### src/rtl/mips_cpu_pkg.sv
// Shared definitions for the MIPS CPU memory path: store/load op codes and
// the store-unit FSM state type.
package mips_cpu_pkg;

    localparam logic [2:0] OP_SB  = 3'b000;
    localparam logic [2:0] OP_SH  = 3'b010;
    localparam logic [2:0] OP_SW  = 3'b101;
    localparam logic [2:0] OP_SWL = 3'b110;
    localparam logic [2:0] OP_SWR = 3'b111;

    typedef enum logic [1:0] {
        ST_IDLE  = 2'd0,
        ST_WRITE = 2'd1,
        ST_DONE  = 2'd2
    } store_state_t;

endpackage

### src/rtl/mips_cpu_store_formatter.sv
// Combinational little-endian lane formatter for SB/SH/SW/SWL/SWR stores;
// flags misaligned halfword/word stores and illegal op codes.
module mips_cpu_store_formatter
    import mips_cpu_pkg::*;
(
    input  logic [1:0]  off,
    input  logic [31:0] data,
    input  logic [2:0]  controls,
    output logic [3:0]  byteenable,
    output logic [31:0] writedata,
    output logic        fault
);

    always_comb begin
        byteenable = 4'b0000;
        writedata  = data;
        fault      = 1'b0;
        case (controls)
            OP_SB: begin
                byteenable = 4'b0001 << off;
                writedata  = {4{data[7:0]}};
            end
            OP_SH: begin
                writedata = {2{data[15:0]}};
                case (off)
                    2'd0:    byteenable = 4'b0011;
                    2'd2:    byteenable = 4'b1100;
                    default: fault      = 1'b1;
                endcase
            end
            OP_SW: begin
                if (off == 2'd0) byteenable = 4'b1111;
                else             fault      = 1'b1;
            end
            // SWL writes the high-order bytes of rt into the lower lanes up to off
            OP_SWL: begin
                case (off)
                    2'd0: begin byteenable = 4'b0001; writedata = data >> 24; end
                    2'd1: begin byteenable = 4'b0011; writedata = data >> 16; end
                    2'd2: begin byteenable = 4'b0111; writedata = data >> 8;  end
                    default: begin byteenable = 4'b1111; writedata = data;    end
                endcase
            end
            OP_SWR: begin
                case (off)
                    2'd0: begin byteenable = 4'b1111; writedata = data;       end
                    2'd1: begin byteenable = 4'b1110; writedata = data << 8;  end
                    2'd2: begin byteenable = 4'b1100; writedata = data << 16; end
                    default: begin byteenable = 4'b1000; writedata = data << 24; end
                endcase
            end
            default: fault = 1'b1;
        endcase
    end

endmodule

### src/rtl/mips_cpu_store_unit.sv
// Store unit: captures one store request, formats it, and issues a single
// Avalon-MM write with waitrequest handshaking; faulted requests skip the bus.
module mips_cpu_store_unit
    import mips_cpu_pkg::*;
#(
    parameter int ADDR_W = 32
) (
    input  logic              clk,
    input  logic              reset,
    input  logic              start,
    input  logic [ADDR_W-1:0] addr,
    input  logic [31:0]       data,
    input  logic [2:0]        controls,
    output logic              busy,
    output logic              done,
    output logic              fault,
    output logic [ADDR_W-1:0] address,
    output logic              write,
    output logic [3:0]        byteenable,
    output logic [31:0]       writedata,
    input  logic              waitrequest
);

    store_state_t state;
    logic [3:0]   fmt_byteenable;
    logic [31:0]  fmt_writedata;
    logic         fmt_fault;

    mips_cpu_store_formatter u_formatter (
        .off        (addr[1:0]),
        .data       (data),
        .controls   (controls),
        .byteenable (fmt_byteenable),
        .writedata  (fmt_writedata),
        .fault      (fmt_fault)
    );

    assign busy = (state != ST_IDLE);

    // Bus outputs are captured on acceptance so the request inputs may change freely
    always_ff @(posedge clk or posedge reset) begin
        if (reset) begin
            state      <= ST_IDLE;
            write      <= 1'b0;
            done       <= 1'b0;
            fault      <= 1'b0;
            address    <= '0;
            byteenable <= 4'b0000;
            writedata  <= 32'h0;
        end else begin
            case (state)
                ST_IDLE: begin
                    if (start) begin
                        address    <= {addr[ADDR_W-1:2], 2'b00};
                        byteenable <= fmt_byteenable;
                        writedata  <= fmt_writedata;
                        fault      <= fmt_fault;
                        if (fmt_fault) begin
                            state <= ST_DONE;
                            done  <= 1'b1;
                        end else begin
                            state <= ST_WRITE;
                            write <= 1'b1;
                        end
                    end
                end
                ST_WRITE: begin
                    if (!waitrequest) begin
                        state <= ST_DONE;
                        write <= 1'b0;
                        done  <= 1'b1;
                    end
                end
                ST_DONE: begin
                    state <= ST_IDLE;
                    done  <= 1'b0;
                    fault <= 1'b0;
                end
                default: begin
                    state <= ST_IDLE;
                    write <= 1'b0;
                    done  <= 1'b0;
                    fault <= 1'b0;
                end
            endcase
        end
    end

endmodule

### config.mk
export PLATFORM = asap7
export DESIGN_NAME = mips_cpu_store_unit
export DESIGN_NICKNAME = d
export VERILOG_FILES = /design/src/rtl/mips_cpu_pkg.sv /design/src/rtl/mips_cpu_store_formatter.sv /design/src/rtl/mips_cpu_store_unit.sv
export SDC_FILE = /design/constraint.sdc
export NUM_CORES = 1
export LEC_CHECK = 0
export BUFFER_PORTS_ARGS = -buffer_cell BUFx4_ASAP7_75t_R
export CAP_MARGIN = 15
export CELL_PAD_IN_SITES_DETAIL_PLACEMENT = 0
export CELL_PAD_IN_SITES_GLOBAL_PLACEMENT = 1
export CORE_MARGIN = 1
export CORE_UTILIZATION = 39
export CORNER = TC
export DETAILED_ROUTE_END_ITERATION = 8
export PLACE_DENSITY = 0.82
export SKIP_CTS_REPAIR_TIMING = 1
export SLEW_MARGIN = 20
export SYNTH_ARGS = -nofsm -noshare
export SYNTH_HDL_FRONTEND = slang
export SYNTH_SLANG_ARGS = --single-unit
### constraint.sdc
# times in ps, capacitances in fF
create_clock -name clk -period 255 [get_ports clk]
set_input_delay 51 -clock clk [delete_from_list [all_inputs] [get_ports clk]]
set_output_delay 51 -clock clk [all_outputs]
set_load 0.5 [all_outputs]
; After elaboration in Yosys (flattened, before gate mapping)
; Index checks and enable logic that the tools add are counted.
[op_classes]
eq_ne = 12
shifts = 1
n_reduce_logical = 11
bitwise = 2
muxes = 25
[ops]
columns = op, n
row1 = $pmux 32 s3, 2
row2 = $pmux 32 s4, 1
row3 = $pmux 4 s5, 1
row4 = $pmux 4 s3, 1
row5 = $eq 3x3->1 const B, 3
row6 = $mux 1, 9
row7 = $pmux 3 s3, 1
row8 = $ne 2x2->1 const B, 4
row9 = $pmux 4 s2, 1
row10 = $mux 2, 3
row11 = $pmux 1 s3, 2
row12 = $reduce_and 2->1, 3
row13 = $eq 2x1->1 const B, 2
row14 = $eq 2x2->1 const B, 2
row15 = $logic_not 2->1, 2
row16 = $mux 4, 1
row17 = $pmux 1 s2, 2
row18 = $pmux 2 s2, 1
row19 = $reduce_and 4->1, 1
row20 = $shl 1x2->4 const A, 1
row21 = $eq 3x2->1 const B, 1
row22 = $logic_not 3->1, 1
row23 = $reduce_and 3->1, 1
row24 = $reduce_or 3->1, 1
row25 = other kinds (3), 4
[word_totals]
word_cells = 58
ff_bits = 71
output_inout_bits = 72
in_bits = 71

; Longest topological paths before layout
; Gate-level depths: netlist of run 1.
[logic_depth]
depth_word = 7
ltp_mapped = 8
ltp_nobuf = 4

; Hierarchy
; A second synthesis of run 1 with hierarchy kept.
[hier_totals]
cells_unflattened = 518
area_unflattened_um2 = 68.482
[modules_own_cells]
columns = module, area_per_inst_um2, seq_area_each_um2, n_inst, cells_per_inst
row1 = mips_cpu_store_unit, 46.496, 26.915, 1, 309
row2 = mips_cpu_store_formatter, 21.987, 0.000, 1, 209

; Least setup slack after synthesis of run 1
; No wires, ideal clock.
[synth_path]
path_kind = register to register
start = reg state[1]
end = reg writedata[0]
path_stages_with_launch = 8
t_arrival_ps = 225.4
required_time_ps = 226.5
path_buffers = 3
period_less_slack_ps = 253.9
setup_slack_ps = 1.1
setup_ps = 28.5
path_cell_list = DFFASRHQNx1 -> INVx1 -> OR2x2 -> BUFx3 -> BUFx4f -> BUFx6f -> AOI21x1 -> AOI22x1
[synth_between]
elab_chain_cells = 2
[synth_rtl]
columns = element, line
row1 = from (decl), mips_cpu_store_unit.sv:24  ; store_state_t state;
row2 = from (signal assigned), mips_cpu_store_unit.sv:43  ; state <= ST_IDLE;
row3 = from (signal assigned), mips_cpu_store_unit.sv:59  ; state <= ST_DONE;
row4 = from (signal assigned), mips_cpu_store_unit.sv:62  ; state <= ST_WRITE;
row5 = $logic_not 2->1, mips_cpu_store_unit.sv:51  ; case (state)
row6 = $reduce_and 2->1 (no line), --
row7 = to (signal assigned), mips_cpu_store_unit.sv:56  ; writedata <= fmt_writedata;
row8 = to (decl), mips_cpu_store_unit.sv:20  ; output logic [31:0] writedata,
; No other way between the ends.
; A chain may end at the register's enable or synchronous reset.

; Final worst setup path of run 1
[layout_path]
start = reg state[0]
end = reg writedata[12]
; Same word-level chain as after synthesis.

==> results.toml, run 1 <==
[run_status]
status = "completed"

[critical_path]
critPathLaunchType = "register"
cp_cell_sequence = "BUFx3 -> NAND2x2 -> OR2x2 -> BUFx6f -> AO221x1 -> OA31x2"
crit_buf_inv = 2
r2r-start = "state[0]"
reg2reg_to = "writedata[12]"
slowest_stage = "DFFASRHQNx1"
cp.depth = 6
crit_path_start = "state[0]"
worst_setup_path_end_kind = "register"
crit_type = "register to register"
critPathMaxStageDelay_ps = 68
rr_worst_depth = 6
cp_max_fo = 19
worstPathRequired_ps = 302
crit_end = "writedata[12]"
crit_family = "compound AO/OA/AOI/OAI gates"
rrSetupSlack_ps = 8
arrival_ps = 294

[global_routing]
grt_pass1_wl_um = 2898
grt_usage_pct = 9.233
grt_pass1_vias = 5665
grt_max_degree = 72
grt.overflow.total = 0

[timing]
worst_slew_pin_slew_ps = 184.5
fin_crit_sh_pct = 96.89
clock_skew_ps = 4.561
hold_violations = 0
rsz0062_at_grt = "no"
slew_headroom_pct = 42.35
finalCriticalPeriod_ps = 247.1
setup_viol = 0
fin_ws_ps = 7.929
max_freq_ghz = 4.047
slew_viol_final = 0

[layout]
diodes = 0
nNetsFinal = 823
area_growth_syn_to_layout_pct = 28.86
n_fill_cell = 1009
drive_gt1_share_pct = 47.69
stdcell_count = 857

[detailed_routing]
vias = 5977
m4_length_um = 190
viasPerCell = 6.974
wl_m2_um = 694
m3_length_um = 907
drcViolationCount = 0
ant_nets = 0
highest_layer = "M5"
drt_iter0_markers = 147
finalWirelength_um = 1905
wl_per_cell_um = 2.223
first_pass_iters = 4

[die]
die_w_um = 15.84
die_height_um = 15.84
rows = 50
initial_core_util_pct = 40.17
coreArea_um2 = 185.9
dieArea_um2 = 250.8
ios = 143

[hold_path]
min_path_type = "input pin to async pin"

[synth]
syn-cell-area_um2 = 74.68
synth_compound_area_share_pct = 34.01
async_flop_share_pct = 100.0
synth_comb_area_leader = "compound AO/OA/AOI/OAI gates"
synth_warnings = 1
synthSimpleGateAreaFrac_pct = 18.70
synth_cells = 541
synth_top_flop_cell = "DFFASRHQNx1"
ys_seq_area_share_pct = 36.04
synth_xor_area_share_pct = 0
ys_ff_latch = 71
synth_adder_area_share_pct = 0.1757
avgSynthCellArea_um2 = 0.1380
ys_types = 34

[clock_network]
cts_htree_levels = 3
clk_latency_ps = 64
cts_buffers = 9
clockBufferDepth = 2
clk_pin_slew_ps = 26
ctsRootBufferMaster = "BUFx4"
clock-sinks = 71
cts_tree = "done"

[pwr]
powerDensity_nw_per_um2 = 14700
p_leak_nw = 69.92
ir_worst_vdd_mv = 3.883

[placement]
place.gp.congestion = 0.5519
io_buffers = 140
place_hpwl_um = 1395
place_ws_ps = 2.453
dp_cells = 837

[job]
max_cap_violations = 0
==> final cells by class <==
type	count	area, µm²	area share [%]
multi-input combinational	331	39.50	41.05
tie	73	3.193	3.318
timing repair buffer	174	17.86	18.56
sequential	71	26.91	27.97
clock inverter	5	0.4957	0.5152
inverter	92	4.082	4.242
tap	100	2.916	3.030
clock buffer	11	1.268	1.318
==> synthesized netlist by cell type (2+ instances only) <==
cell         number  share of area (%)
OR3x1            39                4.6
BUFx2            24                2.3
OAI21x1           2               0.31
AND2x4            3               0.59
BUFx6f            6                1.2
NAND2x1          20                2.3
OA21x2           46                6.3
AO21x1           29                3.4
AOI21x1           7                1.1
AND3x1           18                2.1
OA211x2          17                2.7
NOR2x1            5               0.59
OR4x1             2               0.27
OA22x2            2               0.39
NAND2x2           2               0.39
AOI211x1          4               0.94
INVx1            90                5.3
BUFx3             9                1.1
AND2x2           20                2.3
BUFx4f            6               0.94
AO32x1           10                1.6
NOR3x1            9                1.9
OA31x2           48                 14
AOI22x1           8                1.6
AO221x1           9                1.8
OR2x2            28                3.3
DFFASRHQNx1      71                 36
==> worst reg2reg max path, delay by kind of cell, from the launching register on <==
| family | cells | stage delay, ps |
|---|---|---|
| buf+inv | 2 | 52 |
| simple gates | 2 | 35 |
| flops | 1 | 68 |
| compound gates | 2 | 75 |
==> metrics by stage <==
| step | area [µm²] | util (%) | total power [W] | TNS [ps] | hold WS, ps |
|---|---|---|---|---|---|
| final | 96.23 | 51.76 | 0.001414 | 0 | 18.55 |
| after global routing | 96.23 | 51.76 | 0.001466 | 0 | 15.33 |
| after CTS | 95.86 | 51.57 | 0.001419 | -7.449 | 17.29 |
| after detailed placement | 94.10 | 50.62 | 0.001186 | 0 | 57.41 |
| after global placement | 94.10 | 50.62 | 0.001180 | 0 | 58.25 |
| after floorplan | 77.78 | - | 0.0009133 | 0 | 55.15 |
==> sequential cells by signal, summed over array words and instances, names as in the netlist <==
name	cells
fault	1
writedata	32
done	1
address	30
write	1
byteenable	4
state	2
==> worst min-delay path by stage <==
| stage | cells past startpoint | start | endpoint | slack [ps] |
|---|---|---|---|---|
| 3_5_place_dp | 1 | writedata[5] | writedata[5] | 57 |
| 3_3_place_gp | 1 | writedata[5] | writedata[5] | 58 |
| 4_1_cts | 3 | data[3] | writedata[3] | 17 |
| 6_report | 3 | reset | writedata[19] | 19 |
| 2_1_floorplan | 1 | byteenable[1] | byteenable[1] | 55 |
| 5_1_grt | 3 | data[3] | writedata[3] | 15 |
==> report_power, final <==
group | internal (W) | switching [W] | total [W]
clock network | 0.000101 | 0.000135 | 0.000236
registers | 0.000465 | 0.0000396 | 0.000505
logic | 0.000407 | 0.000266 | 0.000673
total | 0.000973 | 0.000441 | 0.00141
==> cells in the final DEF (no fill, tap or decap), types with 17 or more instances in the layout <==
cell / Yosys / final
AND3x1: 18 / 18
OA21x2: 46 / 46
AND2x2: 20 / 20
TIEHIx1: 1 / 71
BUFx4: 0 / 148
INVx1: 90 / 89
NAND2x1: 20 / 20
BUFx3: 9 / 24
OA31x2: 48 / 48
OR3x1: 39 / 39
AO21x1: 29 / 29
OA211x2: 17 / 17
OR2x2: 28 / 28
DFFASRHQNx1: 71 / 71
==> metal layers <==
layer,global-route usage (%),vias to the layer above
M7,0,-
M6,0,0
M5,3.619,0
M4,2.846,111
M3,18.21,386
M2,20.50,3270
M1,-,2210
==> cell families (layout without fill, tap and decap cells) <==
| family | Yosys count | in the layout |
|---|---|---|
| AND/OR/NAND/NOR | 148 | 148 |
| flip-flops | 71 | 71 |
| buffers and inverters | 137 | 282 |
| AO/OA/AOI/OAI | 182 | 182 |
| adder cells (fa/ha/maj) | 1 | 1 |
| other | 2 | 73 |
No activity file was read; power rests on OpenSTA's default activity.
==> inputs of run 2 (changes only) <==
--- a/config.mk
+++ b/config.mk
@@ -10,11 +10,11 @@
 export CELL_PAD_IN_SITES_DETAIL_PLACEMENT = 0
 export CELL_PAD_IN_SITES_GLOBAL_PLACEMENT = 1
 export CORE_MARGIN = 1
-export CORE_UTILIZATION = 39
+export CORE_UTILIZATION = 40
 export CORNER = TC
+export CTS_BUF_LIST = BUFx4_ASAP7_75t_R
 export DETAILED_ROUTE_END_ITERATION = 8
-export PLACE_DENSITY = 0.82
-export SKIP_CTS_REPAIR_TIMING = 1
+export PLACE_DENSITY = 0.83
 export SLEW_MARGIN = 20
 export SYNTH_ARGS = -nofsm -noshare
 export SYNTH_HDL_FRONTEND = slang
==> results.toml, run 2 (synthesis results as in run 1) <==
[run_status]
status = "completed"

[pwr]
powerDensity_nw_per_um2 = 14320
power_frac_clock_pct = 14.4
p_sw_w = 0.0004275
p_leak_nw = 69.08
ir_worst_vdd_mv = 3.538
comb_power_share_pct = 48.9
pwr-share-seq_pct = 36.7
internal_power_w = 0.0009443
switching_share_pct = 31.16

[clock_network]
cts_tree = "done"
clockBufferDepth = 2
cts_buffers = 9
clock-sinks = 71
clk_latency_ps = 64
ctsRootBufferMaster = "BUFx4"
clk_pin_slew_ps = 24
cts_htree_levels = 3

[placement]
dp_cells = 839
io_buffers = 140
place_hpwl_um = 1401
place.gp.congestion = 0.5755

[timing]
setup_viol = 0
rsz0062_at_grt = "no"
worst_slew_pin_slew_ps = 102.6
max_freq_ghz = 4.069
fin_crit_sh_pct = 96.39
slew_viol_final = 0
clock_skew_ps = 4.165
hold_violations = 0
slew_headroom_pct = 67.94
finalCriticalPeriod_ps = 245.8

[detailed_routing]
first_pass_iters = 4
wl_m2_um = 698
m3_length_um = 915
viasPerCell = 7.004
drt_iter0_markers = 126
wl_per_cell_um = 2.234
drcViolationCount = 0
ant_nets = 0
m4_length_um = 167
finalWirelength_um = 1912
vias = 5995

[layout]
largest_register = "writedata"
stdcell_count = 856
diodes = 0
nNetsFinal = 823
final_cell_mix = "149 x BUFx4, 89 x INVx1, 71 x DFFASRHQNx1, 71 x TIEHIx1, 48 x OA31x2"
final_common_cell = "BUFx4"
largest_register_ffs = 32
drive_gt1_share_pct = 47.62
reg_top3 = "writedata: 32 flops, address: 30 flops, byteenable: 4 flops"
utilization_pct = 52.17
area_growth_syn_to_layout_pct = 28.33

[die]
coreArea_um2 = 183.7
initial_core_util_pct = 40.65
rows = 50
die_w_um = 15.66
die_height_um = 15.66
dieArea_um2 = 245.3
ios = 143

[critical_path]
arrival_ps = 195
r2r-start = "state[0]"
critPathLaunchType = "register"
crit_buf_inv = 2
cp_max_fo = 3
critPathMaxStageDelay_ps = 69
crit_family = "flip-flops"
cp_cell_sequence = "BUFx3 -> NAND2x1 -> BUFx4"
crit_path_start = "state[1]"
slowest_stage = "DFFASRHQNx1"
worstPathRequired_ps = 204
worst_setup_path_end_kind = "primary output"
crit_type = "register to primary output"

[global_routing]
grt_max_degree = 33
grt.overflow.total = 0
grt_pass1_vias = 5741
grt_pass1_wl_um = 2934
grt_usage_pct = 9.356

[hold_path]
min_path_type = "input pin to async pin"

[job]
max_cap_violations = 0
-- run 2: changes by cell type in the layout (fill, tap and decap cells not counted) --
cell | before | now
BUFx8 | 2 | 0
INVx2 | 2 | 4
BUFx4 | 148 | 149
BUFx4f | 1 | 0
INVx3 | 1 | 2
INVx5 | 2 | 1
INVx6 | 1 | 0
-- run 2: worst reg2reg max path, stage delays in order, from the launching register on --
cell and delay [ps]:
DFFASRHQNx1 64, BUFx3 26, NAND2x2 13, OR2x2 24
BUFx6f 25, AO21x1 38, OA31x2 32
-- run 2: area by class of cell --
| type | count | area, µm² |
|---|---|---|
| Fill cell | 986 | 87.87 |
| Multi-Input combinational cell | 331 | 39.50 |
| Sequential cell | 71 | 26.91 |
| Timing Repair Buffer | 174 | 17.85 |
| Inverter | 92 | 4.082 |
| Tie cell | 73 | 3.193 |
| Tap cell | 100 | 2.916 |
| Clock buffer | 9 | 0.9185 |
| Clock inverter | 6 | 0.4666 |
-- run 2: layer usage --
metal | GRT usage [%] | part of all wire [%]
M7 | 0 | 0
M6 | 0 | 0
M5 | 4.536 | 6.9
M4 | 2.447 | 8.7
M3 | 18.33 | 48
M2 | 20.54 | 37
-- run 2: through the flow --
step / setup TNS [ps] / instance area [µm²] / setup WS, ps / hold slack, ps / power [W]
4_1_cts: 0 / 95.75 / 2.576 / 10.87 / 0.001382
5_1_grt: 0 / 95.83 / 0.9968 / 9.856 / 0.001425
2_1_floorplan: 0 / 77.78 / 1.114 / 55.15 / 0.0009133
3_3_place_gp: -21.80 / 94.27 / -3.766 / 57.48 / 0.001180
6_report: 0 / 95.83 / 9.213 / 12.38 / 0.001372
3_5_place_dp: -59.15 / 94.27 / -9.488 / 57.92 / 0.001185
-- run 2: final timing paths --
kind                            depth (start not counted)       endpoint  slack, ps
worst max-delay path                                    3           busy          9
worst min-delay path                                    2  writedata[27]         12
worst max register to register                          6  writedata[26]         17
worst min register to register                          1   writedata[0]         57
max in group asynchronous                               3     address[4]        162
min in group clk                                        3   writedata[2]         22
-- run 2: repair_timing --
item                                    CTS  global route
resized for setup                         0             0
hold buffers                              0             0
setup buffers                             1             1
endpoints found under the setup margin    1             1
-- run 2: power groups by stage --
| stage | combinational, W | clock [W] | sequential, W |
|---|---|---|---|
| final | 0.000671 | 0.000197 | 0.000504 |
| after global routing | 0.000704 | 0.000212 | 0.000509 |
| after CTS | 0.000675 | 0.000202 | 0.000505 |
| after detailed placement | 0.000671 | 0 | 0.000515 |
| after global placement | 0.000665 | 0 | 0.000514 |
| after floorplan | 0.000403 | 0 | 0.000511 |
